This run uses the ASAP7 PDK with modified .lib files. The gates' delay, capacitance and power values were changed, so the results differ from those of the original ASAP7. The other PDK files (.lef, .gds, wire RC) are unchanged.

### src/rtl/core_pkg.sv
// Shared definitions for the core's hazard/forwarding logic: forwarding mux
// codes, the hazard FSM state encoding and the architectural zero register.
package core_pkg;

    localparam logic [1:0] FWD_RF  = 2'd0;
    localparam logic [1:0] FWD_MEM = 2'd1;
    localparam logic [1:0] FWD_WB  = 2'd2;

    localparam logic [4:0] REG_ZERO = 5'd0;

    typedef enum logic {
        ST_RUN   = 1'b0,
        ST_STALL = 1'b1
    } hz_state_e;

endpackage

### src/rtl/fwd_sel_unit.sv
// Per-operand forwarding priority compare: picks the youngest in-flight
// producer of rs, or the register file when nothing matches.
module fwd_sel_unit
    import core_pkg::*;
(
    input  logic [4:0] rs,
    input  logic [4:0] ex_rd,
    input  logic       ex_reg_write,
    input  logic [4:0] mem_rd,
    input  logic       mem_reg_write,
    output logic [1:0] sel
);

    // x0 is hardwired; a pending "write" to it must never be forwarded.
    always_comb begin
        sel = FWD_RF;
        if (rs != REG_ZERO) begin
            if (ex_reg_write && ex_rd == rs)
                sel = FWD_MEM;
            else if (mem_reg_write && mem_rd == rs)
                sel = FWD_WB;
        end
    end

endmodule

### src/rtl/hazard_fwd_ctrl.sv
// Hazard controller for the 5-stage core: shadow EX/MEM/WB destination
// tracking, registered forwarding selects, load-use stalls, branch flushes.
module hazard_fwd_ctrl
    import core_pkg::*;
#(
    parameter int LU_STALL_CYCLES = 1,
    parameter int CNT_W           = 32
) (
    input  logic             clk,
    input  logic             rst_n,
    input  logic             id_valid,
    input  logic [4:0]       id_rs1,
    input  logic [4:0]       id_rs2,
    input  logic [4:0]       id_rd,
    input  logic             id_reg_write,
    input  logic             id_mem_read,
    input  logic             ex_branch_taken,
    output logic [1:0]       fwd_a_sel,
    output logic [1:0]       fwd_b_sel,
    output logic             stall,
    output logic             flush_if_id,
    output logic             flush_id_ex,
    output logic [CNT_W-1:0] stall_cnt,
    output logic [CNT_W-1:0] flush_cnt
);

    logic [4:0] ex_rd, mem_rd, wb_rd;
    logic       ex_reg_write, mem_reg_write, wb_reg_write;
    logic       ex_mem_read, mem_mem_read, wb_mem_read;

    hz_state_e  state, next_state;
    logic [1:0] scnt, scnt_next;
    logic       stall_raw;
    logic       hazard;
    logic       id_ok;
    logic [1:0] sel_a, sel_b;

    assign hazard = id_valid && ex_mem_read && ex_reg_write && (ex_rd != REG_ZERO) &&
                    ((ex_rd == id_rs1) || (ex_rd == id_rs2));

    always_comb begin
        next_state = state;
        scnt_next  = scnt;
        stall_raw  = 1'b0;
        if (ex_branch_taken) begin
            next_state = ST_RUN;
        end else begin
            case (state)
                ST_RUN: begin
                    if (hazard) begin
                        stall_raw = 1'b1;
                        if (LU_STALL_CYCLES > 1) begin
                            next_state = ST_STALL;
                            scnt_next  = 2'(LU_STALL_CYCLES - 1);
                        end
                    end
                end
                ST_STALL: begin
                    stall_raw = 1'b1;
                    scnt_next = scnt - 2'd1;
                    if (scnt == 2'd1)
                        next_state = ST_RUN;
                end
                default: next_state = ST_RUN;
            endcase
        end
    end

    // Gated by rst_n so nothing leaks out while the core is held in reset.
    assign stall       = rst_n && stall_raw;
    assign flush_if_id = rst_n && ex_branch_taken;
    assign flush_id_ex = rst_n && ex_branch_taken;

    assign id_ok = id_valid && !stall && !flush_id_ex;

    always_ff @(posedge clk or negedge rst_n) begin
        if (!rst_n) begin
            state <= ST_RUN;
            scnt  <= 2'd0;
        end else begin
            state <= next_state;
            scnt  <= scnt_next;
        end
    end

    always_ff @(posedge clk or negedge rst_n) begin
        if (!rst_n) begin
            ex_rd         <= REG_ZERO;
            ex_reg_write  <= 1'b0;
            ex_mem_read   <= 1'b0;
            mem_rd        <= REG_ZERO;
            mem_reg_write <= 1'b0;
            mem_mem_read  <= 1'b0;
            wb_rd         <= REG_ZERO;
            wb_reg_write  <= 1'b0;
            wb_mem_read   <= 1'b0;
        end else begin
            if (id_ok) begin
                ex_rd        <= id_rd;
                ex_reg_write <= id_reg_write;
                ex_mem_read  <= id_mem_read;
            end else begin
                ex_rd        <= REG_ZERO;
                ex_reg_write <= 1'b0;
                ex_mem_read  <= 1'b0;
            end
            mem_rd        <= ex_rd;
            mem_reg_write <= ex_reg_write;
            mem_mem_read  <= ex_mem_read;
            wb_rd         <= mem_rd;
            wb_reg_write  <= mem_reg_write;
            wb_mem_read   <= mem_mem_read;
        end
    end

    fwd_sel_unit u_fwd_a (
        .rs            (id_rs1),
        .ex_rd         (ex_rd),
        .ex_reg_write  (ex_reg_write),
        .mem_rd        (mem_rd),
        .mem_reg_write (mem_reg_write),
        .sel           (sel_a)
    );

    fwd_sel_unit u_fwd_b (
        .rs            (id_rs2),
        .ex_rd         (ex_rd),
        .ex_reg_write  (ex_reg_write),
        .mem_rd        (mem_rd),
        .mem_reg_write (mem_reg_write),
        .sel           (sel_b)
    );

    always_ff @(posedge clk or negedge rst_n) begin
        if (!rst_n) begin
            fwd_a_sel <= FWD_RF;
            fwd_b_sel <= FWD_RF;
        end else begin
            fwd_a_sel <= id_ok ? sel_a : FWD_RF;
            fwd_b_sel <= id_ok ? sel_b : FWD_RF;
        end
    end

    always_ff @(posedge clk or negedge rst_n) begin
        if (!rst_n) begin
            stall_cnt <= '0;
            flush_cnt <= '0;
        end else begin
            if (stall && stall_cnt != '1)
                stall_cnt <= stall_cnt + CNT_W'(1);
            if (ex_branch_taken && flush_cnt != '1)
                flush_cnt <= flush_cnt + CNT_W'(1);
        end
    end

endmodule

### config.mk
export PLATFORM = asap7
export DESIGN_NAME = hazard_fwd_ctrl
export DESIGN_NICKNAME = d
export VERILOG_FILES = /design/src/rtl/core_pkg.sv /design/src/rtl/fwd_sel_unit.sv /design/src/rtl/hazard_fwd_ctrl.sv
export SDC_FILE = /design/constraint.sdc
export NUM_CORES = 1
export LEC_CHECK = 0
export ABC_AREA = 0
export BUFFER_PORTS_ARGS = -buffer_cell BUFx3_ASAP7_75t_R
export CORE_MARGIN = 1.5
export CORE_UTILIZATION = 51
export CORNER = WC
export CTS_BUF_LIST = BUFx16f_ASAP7_75t_R
export CTS_CLUSTER_SIZE = 24
export DETAILED_ROUTE_END_ITERATION = 7
export GPL_ROUTABILITY_DRIVEN = 0
export PLACE_DENSITY = 0.8
export SLEW_MARGIN = 40
export SYNTH_ARGS = -nofsm -noshare
export SYNTH_HDL_FRONTEND = slang
export SYNTH_SLANG_ARGS = --single-unit
export WC_NLDM_LIB_FILES = /design/modified/asap7sc7p5t_AO_RVT_SS_nldm_211120.lib /design/modified/asap7sc7p5t_INVBUF_RVT_SS_nldm_220122.lib /design/modified/asap7sc7p5t_OA_RVT_SS_nldm_211120.lib /design/modified/asap7sc7p5t_SIMPLE_RVT_SS_nldm_211120.lib /design/modified/asap7sc7p5t_SEQ_RVT_SS_nldm_220123.lib
### constraint.sdc
# times in ps, capacitances in fF
create_clock -name clk -period 849 [get_ports clk]
set_clock_uncertainty 20 [all_clocks]
set_input_delay 42.45 -clock clk [delete_from_list [all_inputs] [get_ports clk]]
set_output_delay 42.45 -clock clk [all_outputs]
set_load 2 [all_outputs]
### asap7_excerpts/config.mk
# Some lines of asap7/config.mk
# A value set with ?= is a default, which the design's own settings replace.
export DONT_USE_CELLS          = *x1p*_ASAP7* *xp*_ASAP7*
export DONT_USE_CELLS          += SDF* ICG*
export IO_PLACER_H             ?= M4
export IO_PLACER_V             ?= M5
export PLACE_DENSITY ?= 0.60
export MIN_ROUTING_LAYER       ?= M2
export MIN_CLK_ROUTING_LAYER   ?= M4
export MAX_ROUTING_LAYER       ?= M7
### asap7_excerpts/tech.lef
# Some lines of asap7/lef/asap7_tech_1x_201209.lef
LAYER M2
  TYPE ROUTING ;
  DIRECTION HORIZONTAL ;
  WIDTH 0.018 ;
  PITCH 0.045 0.036 ;
END M2
LAYER M3
  TYPE ROUTING ;
  DIRECTION VERTICAL ;
  PITCH 0.036 ;
  WIDTH 0.018 ;
END M3
LAYER M4
  TYPE ROUTING ;
  DIRECTION HORIZONTAL ;
  PITCH 0.048 ;
  WIDTH 0.024 ;
END M4
LAYER M5
  TYPE ROUTING ;
  DIRECTION VERTICAL ;
  PITCH 0.048 ;
  WIDTH 0.024 ;
END M5
LAYER M6
  TYPE ROUTING ;
  DIRECTION HORIZONTAL ;
  PITCH 0.064 ;
  WIDTH 0.032 ;
END M6
LAYER M7
  TYPE ROUTING ;
  DIRECTION VERTICAL ;
  PITCH 0.064 ;
  WIDTH 0.032 ;
  TYPE ROUTING ;
  DIRECTION VERTICAL ;
END M7
# Some lines of asap7/lef/asap7sc7p5t_28_R_1x_220121a.lef
SITE asap7sc7p5t
  CLASS CORE ;
  SIZE 0.054 BY 0.270 ;
END asap7sc7p5t
### asap7_excerpts/setRC.tcl
# Some lines of asap7/setRC.tcl
# Resistance in kohm and capacitance in fF, per um of wire. Final timing uses extracted values instead.
set_layer_rc -layer M2 -resistance 4.62311E-02 -capacitance 1.84542E-01
set_layer_rc -layer M3 -resistance 3.63251E-02 -capacitance 1.53955E-01
set_layer_rc -layer M4 -resistance 2.03083E-02 -capacitance 1.89434E-01
set_layer_rc -layer M5 -resistance 1.93005E-02 -capacitance 1.71593E-01
set_layer_rc -layer M6 -resistance 1.18619E-02 -capacitance 1.76146E-01
set_layer_rc -layer M7 -resistance 1.25311E-02 -capacitance 1.47030E-01
set_wire_rc -signal -resistance 3.23151E-02 -capacitance 1.73323E-01
set_wire_rc -clock -resistance 5.13971E-02 -capacitance 1.44549E-01
### asap7_excerpts/modified/cells.lib
/* modified .lib (not the original values) */
/* An excerpt, not the whole library; the values are the modified ones that the flow read. Cells:
   for some kinds of gate, the type with the most instances after synthesis (run 1). It also covers
   part of the worst setup path after layout (run 1). Some of that path's arcs have their delay
   table, with only the index points near the path's slews and loads. Where several tables fit an
   arc's edges, the slowest sets its delay; tables that set no delay on this path are left out. The
   other tables are samples, cut to their first index points. All files have the units and
   conditions of the first. Other cells, attributes and tables are omitted. */
/* /design/modified/asap7sc7p5t_AO_RVT_SS_nldm_211120.lib (modified) */
library (asap7sc7p5t_AO_RVT_SS_nldm_211120) {
  delay_model : table_lookup;
  capacitive_load_unit (1,ff);
  leakage_power_unit : "1pW";
  time_unit : "1ps";
  voltage_unit : "1V";
  input_threshold_pct_fall : 50;
  input_threshold_pct_rise : 50;
  nom_voltage : 0.63;
  output_threshold_pct_fall : 50;
  output_threshold_pct_rise : 50;
  slew_lower_threshold_pct_fall : 10;
  slew_lower_threshold_pct_rise : 10;
  slew_upper_threshold_pct_fall : 90;
  slew_upper_threshold_pct_rise : 90;
  lu_table_template (delay_template_7x7_x1) {
    variable_1 : input_net_transition;
    variable_2 : total_output_net_capacitance;
  }
  cell (AOI21x1_ASAP7_75t_R) {
    area : 0.11664;
    leakage_power () {
      value : 832.034;
    }
    pin (Y) {
      direction : output;
      function : "(!A1 * !B) + (!A2 * !B)";
      timing () {
        related_pin : "A1";
        timing_sense : negative_unate;
        timing_type : combinational;
        cell_rise (delay_template_7x7_x1) {
          index_1 ("5, 10, 20");
          index_2 ("0.36, 0.72");
          values ( \
            "15.8987, 19.1436", \
            "17.4681, 20.7365", \
            "20.4381, 23.8661" \
          );
        }
      }
    }
    pin (A1) {
      direction : input;
      capacitance : 1.29711;
    }
    pin (A2) {
      direction : input;
      capacitance : 1.11554;
    }
    pin (B) {
      direction : input;
      capacitance : 1.3436;
    }
  }
}
/* /design/modified/asap7sc7p5t_INVBUF_RVT_SS_nldm_220122.lib (modified) */
library (asap7sc7p5t_INVBUF_RVT_SS_nldm_211120) {
  lu_table_template (delay_template_7x7_x1) {
    variable_1 : input_net_transition;
    variable_2 : total_output_net_capacitance;
  }
  power_lut_template (power_template_7x7_x1) {
    variable_1 : input_transition_time;
    variable_2 : total_output_net_capacitance;
  }
  cell (BUFx2_ASAP7_75t_R) {
    area : 0.0729;
    leakage_power () {
      value : 1659.59;
    }
    pin (Y) {
      direction : output;
      function : "A";
      timing () {
        related_pin : "A";
        timing_sense : positive_unate;
        timing_type : combinational;
        cell_rise (delay_template_7x7_x1) {
          index_1 ("5, 10, 20");
          index_2 ("1.44, 2.88");
          values ( \
            "28.3122, 34.4576", \
            "30.5129, 36.6857", \
            "34.6805, 40.7977" \
          );
        }
      }
    }
    pin (A) {
      direction : input;
      capacitance : 0.64832;
    }
  }
  cell (INVx1_ASAP7_75t_R) {
    area : 0.04374;
    leakage_power () {
      value : 388.937;
    }
    pin (Y) {
      direction : output;
      function : "!A";
      timing () {
        related_pin : "A";
        timing_sense : negative_unate;
        timing_type : combinational;
        cell_rise (delay_template_7x7_x1) {
          index_1 ("5, 10, 20");
          index_2 ("0.72, 1.44");
          values ( \
            "9.53859, 14.0384", \
            "11.2373, 15.7681", \
            "14.6016, 19.2276" \
          );
        }
      }
      internal_power () {
        related_pin : "A";
        rise_power (power_template_7x7_x1) {
          index_1 ("5, 10, 20");
          index_2 ("0.72, 1.44, 2.88");
          values ( \
            "0.0795791, 0.0808076, 0.0816809", \
            "0.0773042, 0.0790553, 0.0800847", \
            "0.0746976, 0.0759082, 0.0771983" \
          );
        }
      }
    }
    pin (A) {
      direction : input;
      capacitance : 0.636643;
    }
  }
}
/* /design/modified/asap7sc7p5t_OA_RVT_SS_nldm_211120.lib (modified) */
library (asap7sc7p5t_OA_RVT_SS_nldm_211120) {
  lu_table_template (delay_template_7x7_x1) {
    variable_1 : input_net_transition;
    variable_2 : total_output_net_capacitance;
  }
  cell (OAI21x1_ASAP7_75t_R) {
    area : 0.11664;
    leakage_power () {
      value : 1813.75;
    }
    pin (Y) {
      direction : output;
      function : "(!A1 * !A2) + (!B)";
      timing () {
        related_pin : "A1";
        timing_sense : negative_unate;
        timing_type : combinational;
        cell_rise (delay_template_7x7_x1) {
          index_1 ("5, 10");
          index_2 ("0.72, 1.44");
          values ( \
            "14.5076, 18.9968", \
            "15.862, 20.3298" \
          );
        }
      }
    }
    pin (A1) {
      direction : input;
      capacitance : 1.20304;
    }
    pin (A2) {
      direction : input;
      capacitance : 1.02301;
    }
    pin (B) {
      direction : input;
      capacitance : 1.36605;
    }
  }
}
/* /design/modified/asap7sc7p5t_SIMPLE_RVT_SS_nldm_211120.lib (modified) */
library (asap7sc7p5t_SIMPLE_RVT_SS_nldm_211120) {
  lu_table_template (delay_template_7x7_x1) {
    variable_1 : input_net_transition;
    variable_2 : total_output_net_capacitance;
  }
  power_lut_template (power_template_7x7_x1) {
    variable_1 : input_transition_time;
    variable_2 : total_output_net_capacitance;
  }
  cell (AND2x2_ASAP7_75t_R) {
    area : 0.08748;
    leakage_power () {
      value : 2032.61;
    }
    pin (Y) {
      direction : output;
      function : "(A * B)";
      timing () {
        related_pin : "A";
        timing_sense : positive_unate;
        timing_type : combinational;
        cell_rise (delay_template_7x7_x1) {
          index_1 ("5, 10");
          index_2 ("1.44, 2.88, 5.76");
          values ( \
            "28.8982, 34.6926, 44.8984", \
            "30.3545, 36.146, 46.3589" \
          );
        }
      }
    }
    pin (A) {
      direction : input;
      capacitance : 0.563845;
    }
    pin (B) {
      direction : input;
      capacitance : 0.617889;
    }
  }
  cell (NAND2x1_ASAP7_75t_R) {
    area : 0.08748;
    leakage_power () {
      value : 713.93;
    }
    pin (Y) {
      direction : output;
      function : "(!A) + (!B)";
    }
    pin (A) {
      direction : input;
      capacitance : 1.07288;
    }
    pin (B) {
      direction : input;
      capacitance : 1.07236;
    }
  }
  cell (NAND2x2_ASAP7_75t_R) {
    area : 0.1458;
    pin (Y) {
      direction : output;
      function : "(!A) + (!B)";
      timing () {
        related_pin : "B";
        timing_sense : negative_unate;
        timing_type : combinational;
        cell_rise (delay_template_7x7_x1) {
          index_1 ("40, 80, 160");
          index_2 ("5.76, 11.52");
          values ( \
            "55.2787, 81.2979", \
            "73.9848, 102.305", \
            "100.388, 139.212" \
          );
        }
      }
    }
    pin (A) {
      direction : input;
      capacitance : 2.07782;
    }
    pin (B) {
      direction : input;
      capacitance : 2.2167;
    }
  }
  cell (NOR3x1_ASAP7_75t_R) {
    area : 0.16038;
    leakage_power () {
      value : 838.106;
    }
    pin (Y) {
      direction : output;
      function : "(!A * !B * !C)";
      timing () {
        related_pin : "A";
        timing_sense : negative_unate;
        timing_type : combinational;
        cell_rise (delay_template_7x7_x1) {
          index_1 ("5, 10");
          index_2 ("0.72, 1.44, 2.88");
          values ( \
            "14.7301, 19.8343, 29.7596", \
            "15.8597, 21.0193, 30.9983" \
          );
        }
      }
    }
    pin (A) {
      direction : input;
      capacitance : 1.44688;
    }
    pin (B) {
      direction : input;
      capacitance : 1.40254;
    }
    pin (C) {
      direction : input;
      capacitance : 1.34975;
    }
  }
  cell (OR3x1_ASAP7_75t_R) {
    area : 0.08748;
    leakage_power () {
      value : 552.8;
    }
    pin (Y) {
      direction : output;
      function : "(A) + (B) + (C)";
      timing () {
        related_pin : "B";
        timing_sense : positive_unate;
        timing_type : combinational;
        cell_rise (delay_template_7x7_x1) {
          index_1 ("40, 80, 160");
          index_2 ("1.44, 2.88");
          values ( \
            "53.7626, 67.8109", \
            "65.5487, 79.698", \
            "81.7278, 95.919" \
          );
        }
      }
    }
    pin (A) {
      direction : input;
      capacitance : 0.779834;
    }
    pin (B) {
      direction : input;
      capacitance : 0.725482;
    }
    pin (C) {
      direction : input;
      capacitance : 0.726222;
    }
  }
  cell (OR5x2_ASAP7_75t_R) {
    area : 0.13122;
    pin (Y) {
      direction : output;
      function : "(A) + (B) + (C) + (D) + (E)";
      timing () {
        related_pin : "E";
        timing_sense : positive_unate;
        timing_type : combinational;
        cell_fall (delay_template_7x7_x1) {
          index_1 ("20, 40, 80, 160");
          index_2 ("1.44, 2.88, 5.76");
          values ( \
            "133.787, 145.921, 164.737", \
            "138.423, 150.572, 169.336", \
            "146.042, 158.19, 176.9", \
            "156.872, 169.328, 188.405" \
          );
        }
      }
    }
    pin (A) {
      direction : input;
      capacitance : 0.684977;
    }
    pin (B) {
      direction : input;
      capacitance : 0.613544;
    }
    pin (C) {
      direction : input;
      capacitance : 0.611198;
    }
    pin (D) {
      direction : input;
      capacitance : 0.614526;
    }
    pin (E) {
      direction : input;
      capacitance : 0.66814;
    }
  }
  cell (TIEHIx1_ASAP7_75t_R) {
    area : 0.04374;
    leakage_power () {
      value : 0.857675;
    }
    pin (H) {
      direction : output;
      function : "1";
    }
  }
  cell (XNOR2x2_ASAP7_75t_R) {
    area : 0.16038;
    leakage_power () {
      value : 2886.36;
    }
    pin (Y) {
      direction : output;
      function : "(A * B) + (!A * !B)";
      timing () {
        related_pin : "B";
        timing_sense : positive_unate;
        timing_type : combinational;
        when : "A";
        cell_rise (delay_template_7x7_x1) {
          index_1 ("40, 80");
          index_2 ("1.44, 2.88");
          values ( \
            "46.0585, 52.2521", \
            "57.6238, 63.9584" \
          );
        }
      }
      internal_power () {
        related_pin : "B";
        when : "!A";
        rise_power (power_template_7x7_x1) {
          index_1 ("5, 10");
          index_2 ("1.44, 2.88, 5.76");
          values ( \
            "0.440269, 0.44655, 0.452631", \
            "0.43624, 0.442389, 0.448493" \
          );
        }
      }
    }
    pin (A) {
      direction : input;
      capacitance : 1.04654;
    }
    pin (B) {
      direction : input;
      capacitance : 0.996198;
    }
  }
}
/* /design/modified/asap7sc7p5t_SEQ_RVT_SS_nldm_220123.lib (modified) */
library (asap7sc7p5t_SEQ_RVT_SS_nldm_220123) {
  lu_table_template (delay_template_7x7) {
    variable_1 : input_net_transition;
    variable_2 : total_output_net_capacitance;
  }
  power_lut_template (passive_power_template_7x1) {
    variable_1 : input_transition_time;
  }
  cell (DFFASRHQNx1_ASAP7_75t_R) {
    area : 0.37908;
    leakage_power () {
      value : 1922.11;
    }
    pin (QN) {
      direction : output;
      function : "IQN";
      timing () {
        related_pin : "CLK";
        timing_sense : non_unate;
        timing_type : rising_edge;
        cell_fall (delay_template_7x7) {
          index_1 ("20, 40");
          index_2 ("0.72, 1.44, 2.88, 5.76");
          values ( \
            "141.7, 157.129, 180.564, 214.464", \
            "153.094, 168.521, 191.973, 225.849" \
          );
        }
      }
    }
    pin (CLK) {
      direction : input;
      capacitance : 0.585876;
      internal_power () {
        when : "(!D * !RESETN * !SETN * !QN)";
        rise_power (passive_power_template_7x1) {
          index_1 ("5, 10");
          values ( \
            "0.163446, 0.162236" \
          );
        }
      }
    }
    pin (D) {
      direction : input;
      capacitance : 0.712545;
    }
    pin (RESETN) {
      direction : input;
      capacitance : 0.950434;
    }
    pin (SETN) {
      direction : input;
      capacitance : 1.38565;
    }
    ff (IQN,IQNN) {
      clear : "!SETN";
      clocked_on : "CLK";
      next_state : "!D";
      preset : "!RESETN";
    }
  }
}
Results with the modified .lib:
Word level (Yosys, flattened, before mapping)
Cells that the tools add are included.
{ "op_classes": {"n_reduce_logical": 21, "n_eq_ne": 7, "n_mux": 17, "add_sub_neg": 3, "bitwise_logic": 2} }
{ "op_table": {"columns": ["cell", "count"], "rows": [
  ["$add 32x1->32 const B", 2],
  ["$ne 32x32->1 const B", 2],
  ["$eq 5x5->1", 4],
  ["$mux 2", 8],
  ["$reduce_bool 5->1", 3],
  ["$logic_and 1x1->1", 14],
  ["$mux 1", 7],
  ["$mux 5", 1],
  ["$eq 2x1->1 const B", 1],
  ["$logic_not 1->1", 2],
  ["$not 1->1", 2],
  ["$pmux 1 s2", 1],
  ["$reduce_and 2->1", 1],
  ["$sub 2x1->2 const B", 1],
  ["$logic_or 1x1->1", 1]
]} }
{ "totals": {"inputBits": 21, "ff_bits": 84, "out_inout_bits": 71} }

Logic depth before layout (Yosys ltp)
Gate-level depths: netlist (run 1).
{ "depth": {"ltp_word": 12, "depth_mapped": 8, "depth_no_buf": 7} }

Cells and area by module
Synthesis (run 1) repeated with hierarchy kept, for this count alone.
{ "hier_totals": {"cells_unflattened": 427, "hier_area_um2": 66.018} }
{ "by_module_without_submodules": {"columns": ["module", "seq_area_each_um2", "cells_per_inst", "area_each_um2", "instances"], "rows": [
  ["hazard_fwd_ctrl", 31.843, 387, 61.003, 1],
  ["fwd_sel_unit", 0.000, 20, 2.508, 2]
]} }

Worst setup path after synthesis (run 1)
Ideal clock, no wire load.
{ "synth_path": {"path_type": "register to register", "start": "register flush_cnt[1]", "end": "register flush_cnt[4]", "n_path_buf": 0, "synth_period_minus_slack_ps": 954.2, "t_required_ps": 763.6, "setup_time_ps": 65.4, "t_arrival_ps": 868.8, "stages_incl_launch_ff": 7, "slack_ps": -105.2, "cell_sequence": "DFFASRHQNx1 -> OR5x2 -> OR4x2 -> OR4x2 -> NAND2x2 -> OR5x2 -> XNOR2x1"} }
{ "synth_via": {"elab_chain_cells": 2} }
{ "synth_rtl": {"columns": ["item", "line_no", "text"], "rows": [
  ["start, declared", "hazard_fwd_ctrl.sv:24", "output logic [CNT_W-1:0] flush_cnt"],
  ["start signal, assigned", "hazard_fwd_ctrl.sv:152", "flush_cnt <= flush_cnt + CNT_W'(1);"],
  ["parallel branches: the longest is 2 deep, another holds $add 32x1->32", null, null]
]} }
Parallel ways; which one is timed is not known.
A chain may end at the register's enable or synchronous reset.

Worst setup path in the final report (run 1)
{ "layout_path": {"start": "register flush_cnt[0]", "end": "register flush_cnt[26]"} }
The elaborated chain is that of the path after synthesis.

Use of the excerpt's cells after synthesis (run 1)
{ "synth_cells_by_type": {"columns": ["cell_type", "count", "area_um2"], "rows": [
  ["DFFASRHQNx1", 84, 31.843],
  ["INVx1", 83, 3.630],
  ["XNOR2x2", 54, 8.661],
  ["OR3x1", 28, 2.449],
  ["AND2x2", 22, 1.925],
  ["OAI21x1", 11, 1.283],
  ["NOR3x1", 8, 1.283],
  ["NAND2x1", 7, 0.612],
  ["BUFx2", 5, 0.364],
  ["OR5x2", 4, 0.525],
  ["NAND2x2", 3, 0.437],
  ["AOI21x1", 2, 0.233],
  ["TIEHIx1", 1, 0.044],
  ["other types (17)", 90, 9.987],
  ["all cells", 402, 63.277]
]} }

Slew, load and delay along the final worst setup path (run 1)
Loads are pin plus wire capacitance. Wire resistance can move a delay away from a plain table lookup.
{ "layout_launch": {"path_type": "register to register", "launch_clock_arrival_ps": 82.6} }
{ "layout_path_arcs": {"columns": ["cell_type", "arc", "edges", "input_wire_delay_ps", "input_slew_ps", "load_fF", "arc_delay_ps", "out_arrival_ps"], "rows": [
  ["DFFASRHQNx1", "CLK -> QN", "rise -> fall", 0.0, 21.2, 1.59, 160.3, 242.9],
  ["OR5x2", "E -> Y", "fall -> fall", 0.1, 76.4, 1.69, 147.4, 390.4],
  ["OR4x2", "C -> Y", "fall -> fall", 0.2, 50.1, 1.56, 116.5, 507.1],
  ["OR4x2", "B -> Y", "fall -> fall", 0.1, 44.0, 7.95, 149.4, 656.7],
  ["NAND2x2", "B -> Y", "fall -> rise", 0.7, 95.0, 6.88, 84.6, 742.0],
  ["OR3x1", "B -> Y", "rise -> rise", 0.7, 102.9, 1.84, 74.0, 816.6],
  ["XNOR2x2", "B -> Y", "rise -> rise", 0.2, 49.2, 0.95, 46.6, 863.4]
]} }
{ "layout_capture": {"t_arrival_ps": 863.5, "t_required_ps": 861.6, "slack_ps": -1.9} }

Results with the modified .lib:
==> run_summary.xml, run 1 <==
<?xml version="1.0" encoding="UTF-8"?>
<metrics>
  <group name="sta">
    <metric name="fmaxAchievable" unit="MHz">1180</metric>
    <metric name="rsz_0062_raised_after_global_routing" unit="">yes</metric>
    <metric name="maxSlewViolCount" unit="">0</metric>
    <metric name="hold_viol" unit="">0</metric>
    <metric name="setup_viol" unit="">3</metric>
    <metric name="setup_slack" unit="ps">-1.89</metric>
    <metric name="post-route-min-period" unit="ps">851</metric>
    <metric name="fin_crit_sh" unit="%">100</metric>
    <metric name="worst_slew_pin_slew" unit="ps">168</metric>
    <metric name="relSlewSlack" unit="%">47.4</metric>
    <metric name="fin_tns_setup" unit="ps">-3.42</metric>
  </group>
  <group name="worst_setup_path">
    <metric name="worst_r2r_path_depth" unit="">6</metric>
    <metric name="reg2reg_slack" unit="ps">-2</metric>
    <metric name="timing_worst_setup_path_type" unit="">reg2reg</metric>
    <metric name="regToRegEndpoint" unit="">flush_cnt[26]$_DFFE_PN0P_</metric>
    <metric name="slowest_stage_cell_crit_path" unit="">DFFASRHQNx1</metric>
    <metric name="timing.critical_path.fanout_max" unit="">8</metric>
    <metric name="critPathRequiredTime" unit="ps">862</metric>
    <metric name="worst-endpoint-arrival" unit="ps">864</metric>
    <metric name="worst_path_most_repeated_cell" unit="">OR4x2</metric>
    <metric name="startpoint" unit="">flush_cnt[0]$_DFFE_PN0P_</metric>
    <metric name="critPathCaptureType" unit="">register</metric>
    <metric name="path_cells" unit="">OR5x2 &gt; OR4x2 &gt; OR4x2 &gt; NAND2x2 &gt; OR3x1 &gt; XNOR2x2</metric>
    <metric name="critPathMaxStageDelay" unit="ps">160</metric>
    <metric name="startpoint_type" unit="">register</metric>
    <metric name="crit-reg2reg-launch" unit="">flush_cnt[0]$_DFFE_PN0P_</metric>
  </group>
  <group name="grt">
    <metric name="via_count_of_the_first_global_routing_pass" unit="">4384</metric>
    <metric name="wire_length_of_the_first_global_routing_pass" unit="mm">2.08</metric>
    <metric name="overall_routing_resource_usage" unit="%">8.01</metric>
    <metric name="globalRoute.busiestLayer" unit="">M2</metric>
    <metric name="grt_overflow_total" unit="">0</metric>
    <metric name="use_m2" unit="%">17.2</metric>
    <metric name="pin_count_of_the_biggest_net_entering_global_routing" unit="">27</metric>
    <metric name="global_route.usage.m3" unit="%">17.0</metric>
    <metric name="grt_util_m4" unit="%">1.94</metric>
  </group>
  <group name="final_layout">
    <metric name="area_delta_synth_final" unit="%">35.6</metric>
    <metric name="insertedDiodeCount" unit="">0</metric>
    <metric name="combined_area_of_the_multi_input_logic_cells" unit="µm²">27.4</metric>
    <metric name="regArea" unit="µm²">31.8</metric>
    <metric name="fraction_of_layout_instances_using_a_drive_strength_above_1" unit="%">43.3</metric>
    <metric name="layout.core_utilization" unit="%">71.4</metric>
    <metric name="nFillCells" unit="">588</metric>
    <metric name="nets" unit="">670</metric>
  </group>
  <group name="floorplanning">
    <metric name="placementRows" unit="">40</metric>
    <metric name="chipWidth" unit="µm">14.1</metric>
    <metric name="core_region_area" unit="µm²">120</metric>
    <metric name="chipHeight" unit="µm">14.1</metric>
    <metric name="die_area" unit="µm²">200</metric>
    <metric name="boundaryPins" unit="">92</metric>
    <metric name="floorplan.initialDensity" unit="%">52.7</metric>
  </group>
  <group name="clocking">
    <metric name="clkSlewWorstSetupHoldPaths" unit="ps">21</metric>
    <metric name="htree_levels" unit="">3</metric>
    <metric name="ctsRootBufferMaster" unit="">BUFx16f</metric>
    <metric name="cts_bufs_inserted" unit="">9</metric>
    <metric name="cts.sink_count" unit="">84</metric>
    <metric name="clock_tree.buffer_depth" unit="">2</metric>
    <metric name="tritoncts_clock_tree" unit="">done</metric>
    <metric name="clock_latency" unit="ps">84</metric>
  </group>
  <group name="power">
    <metric name="power_leakage" unit="nW">702</metric>
    <metric name="power_density" unit="mW/mm²">3060</metric>
    <metric name="ir_drop" unit="V">0.00299</metric>
    <metric name="total_power" unit="mW">0.262</metric>
  </group>
  <group name="synthesis">
    <metric name="asyncSetResetFlopFracSynth" unit="%">100</metric>
    <metric name="ys_seq_area_share" unit="%">50.3</metric>
    <metric name="synth-seq-cells" unit="">84</metric>
    <metric name="yosysTopAreaCell" unit="">DFFASRHQNx1</metric>
    <metric name="post_synth_most_frequent_cells" unit="">DFFASRHQNx1 (84), INVx1 (83), XNOR2x2 (54), OR3x1 (28), OR4x1 (24)</metric>
    <metric name="ys.warnings.count" unit="">1</metric>
    <metric name="syn_inst" unit="">402</metric>
    <metric name="synth.cell_area" unit="µm²">63.3</metric>
    <metric name="synth_largest_type_area_fraction" unit="%">50.3</metric>
    <metric name="synth.most_common_cell" unit="">DFFASRHQNx1</metric>
    <metric name="netlist_top_cells_area" unit="">DFFASRHQNx1 (50%), XNOR2x2 (14%), INVx1 (5.7%)</metric>
    <metric name="syn_avg_cell_area" unit="µm²">0.157</metric>
    <metric name="yosys.cell_types.count" unit="">30</metric>
    <metric name="synth-main-ff-cell" unit="">DFFASRHQNx1</metric>
  </group>
  <group name="route">
    <metric name="m3RoutedLength" unit="µm">654</metric>
    <metric name="dr.first_iter.drc_count" unit="">67</metric>
    <metric name="wl_per_cell" unit="µm">1.73</metric>
    <metric name="routed_via_density" unit="">6.17</metric>
    <metric name="routed_length_on_m4" unit="µm">108</metric>
    <metric name="route.vias.total" unit="">4526</metric>
    <metric name="drt_pre_antenna_iters" unit="">3</metric>
    <metric name="m2Wirelength" unit="µm">454</metric>
    <metric name="drc" unit="">0</metric>
    <metric name="totalWireLength" unit="mm">1.27</metric>
    <metric name="ant_nets" unit="">0</metric>
  </group>
  <group name="placement">
    <metric name="placement.io_buffers" unit="">91</metric>
    <metric name="detailed_place_hpwl" unit="mm">1.03</metric>
  </group>
  <group name="outcome">
    <metric name="outcome" unit="">complete, but fails checks</metric>
    <metric name="violations" unit="">negative setup slack</metric>
  </group>
  <group name="job">
    <metric name="reported_max_cap_violation_count" unit="">0</metric>
  </group>
  <group name="min_path">
    <metric name="timing.hold.worst.class" unit="">in2async</metric>
  </group>
</metrics>
cell type report:
cell class / count / area share, %
Tap cell: 80 / 2.72
Clock inverter: 7 / 0.578
Multi-Input combinational cell: 229 / 31.9
Clock buffer: 9 / 3.37
Inverter: 83 / 4.23
Timing Repair Buffer: 158 / 15.8
Sequential cell: 84 / 37.1
Tie cell: 84 / 4.28
state kept, by name, summed over array words and instances (netlist names):
name and flops:
fwd_a_sel 2, flush_cnt 32, ex_reg_write 1, fwd_b_sel 2
stall_cnt 32, scnt 2, ex_mem_read 1, state 1
mem_rd 5, ex_rd 5, mem_reg_write 1
kinds of logic after synthesis:
kind of cell | share of synthesized area [%]
xor gates and xnor gates | 16.2
buffers and inverters | 6.31
DFF | 50.3
and+or+nand+nor | 22.7
AOI/OAI and AO/OA | 4.33
other | 0.0691
timing repair:
item / 4_1_cts / 5_1_grt
setup buffers: 5 / 0
pin swaps: 3 / 3
cloned: 0 / 0
endpoints found under the setup margin: 9 / 12
hold buffers: 18 / 0
hold endpoints to repair: 35 / 0
cell usage in the layout (no fill, tap or decap), types with 11 or more instances in the layout:
cell	instances
XNOR2x2	54
OR3x1	28
BUFx2	62
OR4x1	24
INVx1	85
BUFx3	90
AND2x2	22
AND3x1	11
DFFASRHQNx1	84
TIEHIx1	84
OAI21x1	11
worst max-delay path by stage:
stage	depth (start not counted)	endpoint	slack, ps
after CTS	7	flush_cnt[6]$_DFFE_PN0P_	-5
after detailed placement	6	flush_cnt[28]$_DFFE_PN0P_	-7
after floorplan	6	flush_cnt[4]$_DFFE_PN0P_	-104
after global routing	7	flush_cnt[6]$_DFFE_PN0P_	-14
final	6	flush_cnt[26]$_DFFE_PN0P_	-2
after global placement	6	flush_cnt[28]$_DFFE_PN0P_	0.4
critical path, delay by kind of cell, from the launching register on:
kind	cells	cell delay, ps
AND/OR/NAND/NOR	5	572
flip-flops	1	160
XOR/XNOR	1	47
layer usage:
metal | vias up | share of wire [%]
M5 | 0 | 4.1
M2 | 2475 | 36
M3 | 270 | 52
M4 | 55 | 8.5
M7 | - | 0
M6 | 0 | 0
M1 | 1726 | -
through the flow:
stage	cells	hold WS [ps]	setup slack, ps	instance area (µm²)
floorplan	485	-24.2	-104	66.9
global placement	693	29.0	0.351	80.0
detailed placement	695	29.8	-7.25	80.6
CTS	734	15.6	-4.65	85.8
global route	734	16.8	-14.1	85.8
finish	734	15.0	-1.89	85.8
where the power goes:
part / internal, mW / switching [mW] / leakage (nW)
Combinational: 0.0376 / 0.0308 / 549
Clock: 0.0810 / 0.0464 / 59.9
Sequential: 0.0599 / 0.00588 / 93.4
No activity file was read; power rests on OpenSTA's default activity.
==> run 2: changes to the inputs <==
--- a/config.mk
+++ b/config.mk
@@ -7,6 +7,8 @@
 export LEC_CHECK = 0
 export ABC_AREA = 0
 export BUFFER_PORTS_ARGS = -buffer_cell BUFx3_ASAP7_75t_R
+export CAP_MARGIN = 20
+export CORE_ASPECT_RATIO = 1.5
 export CORE_MARGIN = 1.5
 export CORE_UTILIZATION = 51
 export CORNER = WC
@@ -14,7 +16,7 @@
 export CTS_CLUSTER_SIZE = 24
 export DETAILED_ROUTE_END_ITERATION = 7
 export GPL_ROUTABILITY_DRIVEN = 0
-export PLACE_DENSITY = 0.8
+export PLACE_DENSITY = 0.75
 export SLEW_MARGIN = 40
 export SYNTH_ARGS = -nofsm -noshare
 export SYNTH_HDL_FRONTEND = slang
Results with the modified .lib:
==> run_summary.xml, run 2 (synthesis results as in run 1) <==
<?xml version="1.0" encoding="UTF-8"?>
<metrics>
  <group name="route">
    <metric name="ant_nets" unit="">0</metric>
    <metric name="routed_length_on_m4" unit="µm">90</metric>
    <metric name="wl_per_cell" unit="µm">1.73</metric>
    <metric name="totalWireLength" unit="mm">1.30</metric>
    <metric name="route.vias.total" unit="">4480</metric>
    <metric name="m3RoutedLength" unit="µm">741</metric>
    <metric name="m2Wirelength" unit="µm">424</metric>
    <metric name="topRoutingLayerUsed" unit="">M5</metric>
    <metric name="drt_pre_antenna_iters" unit="">4</metric>
    <metric name="drc" unit="">0</metric>
    <metric name="dr.first_iter.drc_count" unit="">68</metric>
    <metric name="routed_via_density" unit="">5.96</metric>
  </group>
  <group name="clocking">
    <metric name="clock_tree.buffer_depth" unit="">2</metric>
    <metric name="cts_bufs_inserted" unit="">9</metric>
    <metric name="clkSlewWorstSetupHoldPaths" unit="ps">21</metric>
    <metric name="tritoncts_clock_tree" unit="">done</metric>
    <metric name="cts.sink_count" unit="">84</metric>
    <metric name="ctsRootBufferMaster" unit="">BUFx16f</metric>
    <metric name="clock_latency" unit="ps">85</metric>
    <metric name="htree_levels" unit="">3</metric>
  </group>
  <group name="grt">
    <metric name="wire_length_of_the_first_global_routing_pass" unit="mm">2.12</metric>
    <metric name="grt_overflow_total" unit="">0</metric>
    <metric name="pin_count_of_the_biggest_net_entering_global_routing" unit="">53</metric>
    <metric name="via_count_of_the_first_global_routing_pass" unit="">4455</metric>
    <metric name="overall_routing_resource_usage" unit="%">7.99</metric>
  </group>
  <group name="worst_setup_path">
    <metric name="critPathRequiredTime" unit="ps">863</metric>
    <metric name="timing_worst_setup_path_type" unit="">reg2reg</metric>
    <metric name="timing.critical_path.fanout_max" unit="">8</metric>
    <metric name="startpoint" unit="">flush_cnt[15]$_DFFE_PN0P_</metric>
    <metric name="worst-endpoint-arrival" unit="ps">867</metric>
    <metric name="crit-reg2reg-launch" unit="">flush_cnt[15]$_DFFE_PN0P_</metric>
    <metric name="reg2reg_slack" unit="ps">-4</metric>
    <metric name="critical_path_buf_inv_count" unit="">0</metric>
    <metric name="critPathCaptureType" unit="">register</metric>
    <metric name="slowest_stage_cell_crit_path" unit="">DFFASRHQNx1</metric>
    <metric name="path_cells" unit="">OR4x1 &gt; OR5x2 &gt; OR4x2 &gt; NAND2x2 &gt; OR3x1 &gt; XNOR2x2</metric>
    <metric name="startpoint_type" unit="">register</metric>
    <metric name="critPathTopFamily" unit="">simple AND/OR/NAND/NOR gates</metric>
    <metric name="critPathMaxStageDelay" unit="ps">162</metric>
  </group>
  <group name="floorplanning">
    <metric name="core_region_area" unit="µm²">122</metric>
    <metric name="chipWidth" unit="µm">12.1</metric>
    <metric name="floorplan.initialDensity" unit="%">51.7</metric>
    <metric name="placementRows" unit="">50</metric>
    <metric name="chipHeight" unit="µm">16.6</metric>
    <metric name="die_area" unit="µm²">201</metric>
    <metric name="boundaryPins" unit="">92</metric>
  </group>
  <group name="sta">
    <metric name="timing.hold.ws" unit="ps">8.50</metric>
    <metric name="post-route-min-period" unit="ps">853</metric>
    <metric name="fin_tns_setup" unit="ps">-8.99</metric>
    <metric name="relSlewSlack" unit="%">51.1</metric>
    <metric name="setup_slack" unit="ps">-4.44</metric>
    <metric name="fmaxAchievable" unit="MHz">1170</metric>
    <metric name="setup_viol" unit="">3</metric>
    <metric name="rsz_0062_raised_after_global_routing" unit="">yes</metric>
    <metric name="fin_crit_sh" unit="%">101</metric>
    <metric name="maxSlewViolCount" unit="">0</metric>
    <metric name="hold_viol" unit="">0</metric>
    <metric name="worst_slew_pin_slew" unit="ps">157</metric>
  </group>
  <group name="final_layout">
    <metric name="layout_top_registers" unit="">flush_cnt (32), stall_cnt (32)</metric>
    <metric name="fraction_of_layout_instances_using_a_drive_strength_above_1" unit="%">43.1</metric>
    <metric name="layout.cells.non_filler" unit="">752</metric>
    <metric name="nets" unit="">668</metric>
    <metric name="nFillCells" unit="">618</metric>
    <metric name="mostFrequentLayoutCell" unit="">BUFx3</metric>
    <metric name="leading_cell_types_in_the_layout_fill_and_taps_excluded" unit="">BUFx3 (93), INVx1 (85), DFFASRHQNx1 (84), TIEHIx1 (84), BUFx2 (57)</metric>
    <metric name="finalInstanceArea" unit="µm²">86.3</metric>
    <metric name="regArea" unit="µm²">31.8</metric>
    <metric name="insertedDiodeCount" unit="">0</metric>
    <metric name="area_delta_synth_final" unit="%">36.4</metric>
    <metric name="combined_area_of_the_multi_input_logic_cells" unit="µm²">27.4</metric>
  </group>
  <group name="power">
    <metric name="p_int" unit="mW">0.179</metric>
    <metric name="switching_power" unit="mW">0.0836</metric>
    <metric name="share_seq_of_total_power" unit="%">25.0</metric>
    <metric name="power_density" unit="mW/mm²">3050</metric>
    <metric name="switching_share" unit="%">31.8</metric>
    <metric name="clock_power_share" unit="%">48.4</metric>
    <metric name="power_leakage" unit="nW">702</metric>
    <metric name="ir_drop" unit="V">0.00146</metric>
    <metric name="combPwrFrac" unit="%">26.6</metric>
  </group>
  <group name="placement">
    <metric name="placement.io_buffers" unit="">91</metric>
    <metric name="placement.setup.worst_slack" unit="ps">-18.0</metric>
    <metric name="detailed_place_hpwl" unit="mm">1.03</metric>
    <metric name="dpl-instance-area" unit="µm²">80.6</metric>
    <metric name="dp.cells" unit="">712</metric>
  </group>
  <group name="outcome">
    <metric name="violations" unit="">negative setup slack</metric>
    <metric name="outcome" unit="">complete, but fails checks</metric>
  </group>
  <group name="job">
    <metric name="reported_max_cap_violation_count" unit="">0</metric>
  </group>
  <group name="min_path">
    <metric name="timing.hold.worst.class" unit="">in2async</metric>
  </group>
</metrics>
-- run 2: final cells by class --
| type | instances | share of cell area (%) |
|---|---|---|
| Sequential cell | 84 | 36.9 |
| Multi-Input combinational cell | 229 | 31.7 |
| Timing Repair Buffer | 156 | 15.6 |
| Tie cell | 84 | 4.26 |
| Inverter | 83 | 4.21 |
| Tap cell | 100 | 3.38 |
| Clock buffer | 9 | 3.35 |
| Clock inverter | 7 | 0.574 |
-- run 2: per-stage QoR --
stage	util, %	power (mW)
after floorplan	-	0.103
after global routing	70.5	0.270
final	70.5	0.263
after detailed placement	65.8	0.133
after CTS	70.0	0.262
after global placement	65.8	0.132
-- run 2: power by group through the flow --
| stage | registers (mW) | clock network (mW) | logic (mW) |
|---|---|---|---|
| floorplan | 0.0704 | 0 | 0.0326 |
| global placement | 0.0666 | 0 | 0.0656 |
| detailed placement | 0.0669 | 0 | 0.0666 |
| CTS | 0.0659 | 0.128 | 0.0685 |
| global route | 0.0663 | 0.131 | 0.0727 |
| finish | 0.0658 | 0.127 | 0.0699 |
-- run 2: path summary, 6_finish.rpt --
| check | cells after the start | endpoint |
|---|---|---|
| min | 4 | stall_cnt[28]$_DFFE_PN0P_ |
| max in group asynchronous | 6 | scnt[1]$_DFFE_PN0P_ |
| min in group clk | 4 | state$_DFF_PN0_ |
| min reg2reg | 2 | fwd_b_sel[1]$_DFF_PN0_ |
| max reg2reg | 6 | flush_cnt[28]$_DFFE_PN0P_ |
| max | 6 | flush_cnt[28]$_DFFE_PN0P_ |
-- run 2: worst reg2reg max path, stage delays in order, from the launching register on --
cell and delay [ps]:
DFFASRHQNx1 162, OR4x1 112, OR5x2 154, OR4x2 154
NAND2x2 84, OR3x1 74, XNOR2x2 45
-- run 2: timing repair --
action	in CTS	in global routing
hold buffers	18	0
pin swaps	7	1
setup endpoints to repair	12	14
endpoints found under the hold margin	41	0
setup buffers	4	2
-- run 2: per-layer routing --
metal | global-route usage (%) | vias to the layer above
M2 | 14.7 | 2485
M6 | 0 | 0
M5 | 2.40 | 0
M7 | 0 | -
M1 | - | 1721
M4 | 2.40 | 52
M3 | 18.9 | 222
==> run 3: changes to the inputs <==
--- a/config.mk
+++ b/config.mk
@@ -17,6 +17,7 @@
 export DETAILED_ROUTE_END_ITERATION = 7
 export GPL_ROUTABILITY_DRIVEN = 0
 export PLACE_DENSITY = 0.75
+export RECOVER_POWER = 100
 export SLEW_MARGIN = 40
 export SYNTH_ARGS = -nofsm -noshare
 export SYNTH_HDL_FRONTEND = slang
Results with the modified .lib:
==> run_summary.xml, run 3 (synthesis results as in run 1) <==
<?xml version="1.0" encoding="UTF-8"?>
<metrics>
  <group name="sta">
    <metric name="post-route-min-period" unit="ps">854</metric>
    <metric name="hold_viol" unit="">0</metric>
    <metric name="rsz_0062_raised_after_global_routing" unit="">yes</metric>
    <metric name="maxSlewViolCount" unit="">0</metric>
    <metric name="fin_crit_sh" unit="%">101</metric>
    <metric name="timing.hold.ws" unit="ps">17.3</metric>
    <metric name="fin_tns_setup" unit="ps">-10.1</metric>
    <metric name="setup_viol" unit="">3</metric>
    <metric name="setup_slack" unit="ps">-4.85</metric>
    <metric name="fmaxAchievable" unit="MHz">1170</metric>
    <metric name="relSlewSlack" unit="%">0.457</metric>
    <metric name="worst_slew_pin_slew" unit="ps">319</metric>
  </group>
  <group name="final_layout">
    <metric name="combined_area_of_the_multi_input_logic_cells" unit="µm²">27.4</metric>
    <metric name="nets" unit="">668</metric>
    <metric name="fraction_of_layout_instances_using_a_drive_strength_above_1" unit="%">43.1</metric>
    <metric name="regArea" unit="µm²">31.8</metric>
    <metric name="layout_top_registers" unit="">flush_cnt (32), stall_cnt (32)</metric>
    <metric name="layout.core_utilization" unit="%">69.1</metric>
    <metric name="nFillCells" unit="">651</metric>
    <metric name="leading_cell_types_in_the_layout_fill_and_taps_excluded" unit="">BUFx2 (132), INVx1 (85), DFFASRHQNx1 (84), TIEHIx1 (84), XNOR2x2 (54)</metric>
    <metric name="mostFrequentLayoutCell" unit="">BUFx2</metric>
    <metric name="area_delta_synth_final" unit="%">33.7</metric>
    <metric name="insertedDiodeCount" unit="">0</metric>
    <metric name="layout.cells.non_filler" unit="">752</metric>
  </group>
  <group name="outcome">
    <metric name="violations" unit="">negative setup slack</metric>
    <metric name="outcome" unit="">complete, but fails checks</metric>
  </group>
  <group name="route">
    <metric name="m2Wirelength" unit="µm">420</metric>
    <metric name="ant_nets" unit="">0</metric>
    <metric name="drt_pre_antenna_iters" unit="">4</metric>
    <metric name="routed_via_density" unit="">5.98</metric>
    <metric name="drc" unit="">0</metric>
    <metric name="wl_per_cell" unit="µm">1.73</metric>
    <metric name="totalWireLength" unit="mm">1.30</metric>
    <metric name="m3RoutedLength" unit="µm">744</metric>
    <metric name="dr.first_iter.drc_count" unit="">60</metric>
    <metric name="routed_length_on_m4" unit="µm">92</metric>
    <metric name="route.vias.total" unit="">4494</metric>
  </group>
  <group name="grt">
    <metric name="overall_routing_resource_usage" unit="%">7.99</metric>
    <metric name="grt_overflow_total" unit="">0</metric>
    <metric name="via_count_of_the_first_global_routing_pass" unit="">4455</metric>
    <metric name="pin_count_of_the_biggest_net_entering_global_routing" unit="">53</metric>
    <metric name="wire_length_of_the_first_global_routing_pass" unit="mm">2.12</metric>
  </group>
  <group name="min_path">
    <metric name="timing.hold.worst.class" unit="">in2reg</metric>
    <metric name="hold-path-endpoint" unit="">state$_DFF_PN0_</metric>
    <metric name="hp-start" unit="">ex_branch_taken</metric>
    <metric name="worst_hold_path_depth" unit="">4</metric>
  </group>
  <group name="floorplanning">
    <metric name="core_region_area" unit="µm²">122</metric>
    <metric name="chipWidth" unit="µm">12.1</metric>
    <metric name="chipHeight" unit="µm">16.6</metric>
    <metric name="floorplan.initialDensity" unit="%">51.7</metric>
    <metric name="placementRows" unit="">50</metric>
    <metric name="die_area" unit="µm²">201</metric>
    <metric name="boundaryPins" unit="">92</metric>
  </group>
  <group name="clocking">
    <metric name="cts.sink_count" unit="">84</metric>
    <metric name="clock_tree.buffer_depth" unit="">2</metric>
    <metric name="clkSlewWorstSetupHoldPaths" unit="ps">22</metric>
    <metric name="htree_levels" unit="">3</metric>
    <metric name="clock_latency" unit="ps">84</metric>
    <metric name="cts_bufs_inserted" unit="">9</metric>
    <metric name="tritoncts_clock_tree" unit="">done</metric>
    <metric name="ctsRootBufferMaster" unit="">BUFx16f</metric>
  </group>
  <group name="power">
    <metric name="power_density" unit="mW/mm²">3050</metric>
    <metric name="ir_drop" unit="V">0.00145</metric>
    <metric name="power_leakage" unit="nW">641</metric>
  </group>
  <group name="worst_setup_path">
    <metric name="startpoint_type" unit="">register</metric>
    <metric name="timing_worst_setup_path_type" unit="">reg2reg</metric>
    <metric name="critPathRequiredTime" unit="ps">862</metric>
    <metric name="crit-reg2reg-launch" unit="">flush_cnt[1]$_DFFE_PN0P_</metric>
    <metric name="regToRegEndpoint" unit="">flush_cnt[26]$_DFFE_PN0P_</metric>
    <metric name="worst-endpoint-arrival" unit="ps">867</metric>
    <metric name="timing.critical_path.fanout_max" unit="">8</metric>
    <metric name="critPathCaptureType" unit="">register</metric>
    <metric name="worst_r2r_path_depth" unit="">6</metric>
    <metric name="reg2reg_slack" unit="ps">-5</metric>
  </group>
  <group name="placement">
    <metric name="placement.setup.worst_slack" unit="ps">-18.0</metric>
    <metric name="dp.cells" unit="">712</metric>
    <metric name="placement.io_buffers" unit="">91</metric>
    <metric name="detailed_place_hpwl" unit="mm">1.03</metric>
  </group>
  <group name="job">
    <metric name="reported_max_cap_violation_count" unit="">0</metric>
  </group>
</metrics>
==> run 3: changes by cell type in the layout (fill, tap and decap cells not counted) <==
cell and change:
BUFx3 -70, BUFx6f -1, BUFx12f -1, BUFx5 -1, BUFx16f -1, BUFx8 -1
BUFx2 +75
==> run 3: what timing repair did <==
action	4_1_cts	5_1_grt
setup buffers	4	2
hold buffers	18	0
setup endpoints to repair	12	14
endpoints found under the hold margin	41	0
pin swaps	7	1
==> run 3: worst max-delay path, stage by stage, from the launching register on <==
cell and delay, ps:
DFFASRHQNx1 162, OR5x2 146, OR4x2 119, OR4x2 151, NAND2x2 83, OR3x1 73
XNOR2x2 46
==> run 3: cell type report <==
| cell class | count | share of cell area, % |
|---|---|---|
| clock inverter | 7 | 0.586 |
| clock buffer | 9 | 3.41 |
| tie | 84 | 4.34 |
| inverter | 83 | 4.29 |
| timing repair buffer | 156 | 13.9 |
| tap | 100 | 3.45 |
| sequential | 84 | 37.6 |
| multi-input combinational | 229 | 32.4 |
==> run 3: how the worst max path moves through the flow <==
stage | startpoint | end | slack (ps) | cells after the start
final | flush_cnt[1]$_DFFE_PN0P_ | flush_cnt[26]$_DFFE_PN0P_ | -5 | 6
after global routing | flush_cnt[16]$_DFFE_PN0P_ | flush_cnt[28]$_DFFE_PN0P_ | -18 | 6
after CTS | flush_cnt[0]$_DFFE_PN0P_ | flush_cnt[26]$_DFFE_PN0P_ | -8 | 6
after detailed placement | flush_cnt[15]$_DFFE_PN0P_ | flush_cnt[28]$_DFFE_PN0P_ | -18 | 6
after global placement | flush_cnt[18]$_DFFE_PN0P_ | flush_cnt[28]$_DFFE_PN0P_ | -4 | 6
after floorplan | flush_cnt[1]$_DFFE_PN0P_ | flush_cnt[4]$_DFFE_PN0P_ | -104 | 6
==> run 3: metrics by stage <==
stage          power [mW]  area (µm²)
2_1_floorplan       0.103        66.9
3_3_place_gp        0.132        80.6
3_5_place_dp        0.133        80.6
4_1_cts             0.262        85.7
5_1_grt             0.265        84.6
6_report            0.258        84.6
==> run 3: power breakdown <==
| part | switching (mW) | internal (mW) | leakage, nW |
|---|---|---|---|
| combinational | 0.0312 | 0.0334 | 488 |
| sequential | 0.00585 | 0.0599 | 93.4 |
| clock | 0.0462 | 0.0809 | 59.9 |
| total | 0.0833 | 0.174 | 641 |
==> run 3: layer usage <==
metal	GRT usage [%]	vias to the layer above	share of wire (%)
M6	0	0	0
M7	0	-	0
M3	18.9	224	57
M4	2.40	53	7.1
M5	2.40	0	3.2
M1	-	1721	-
M2	14.7	2496	32
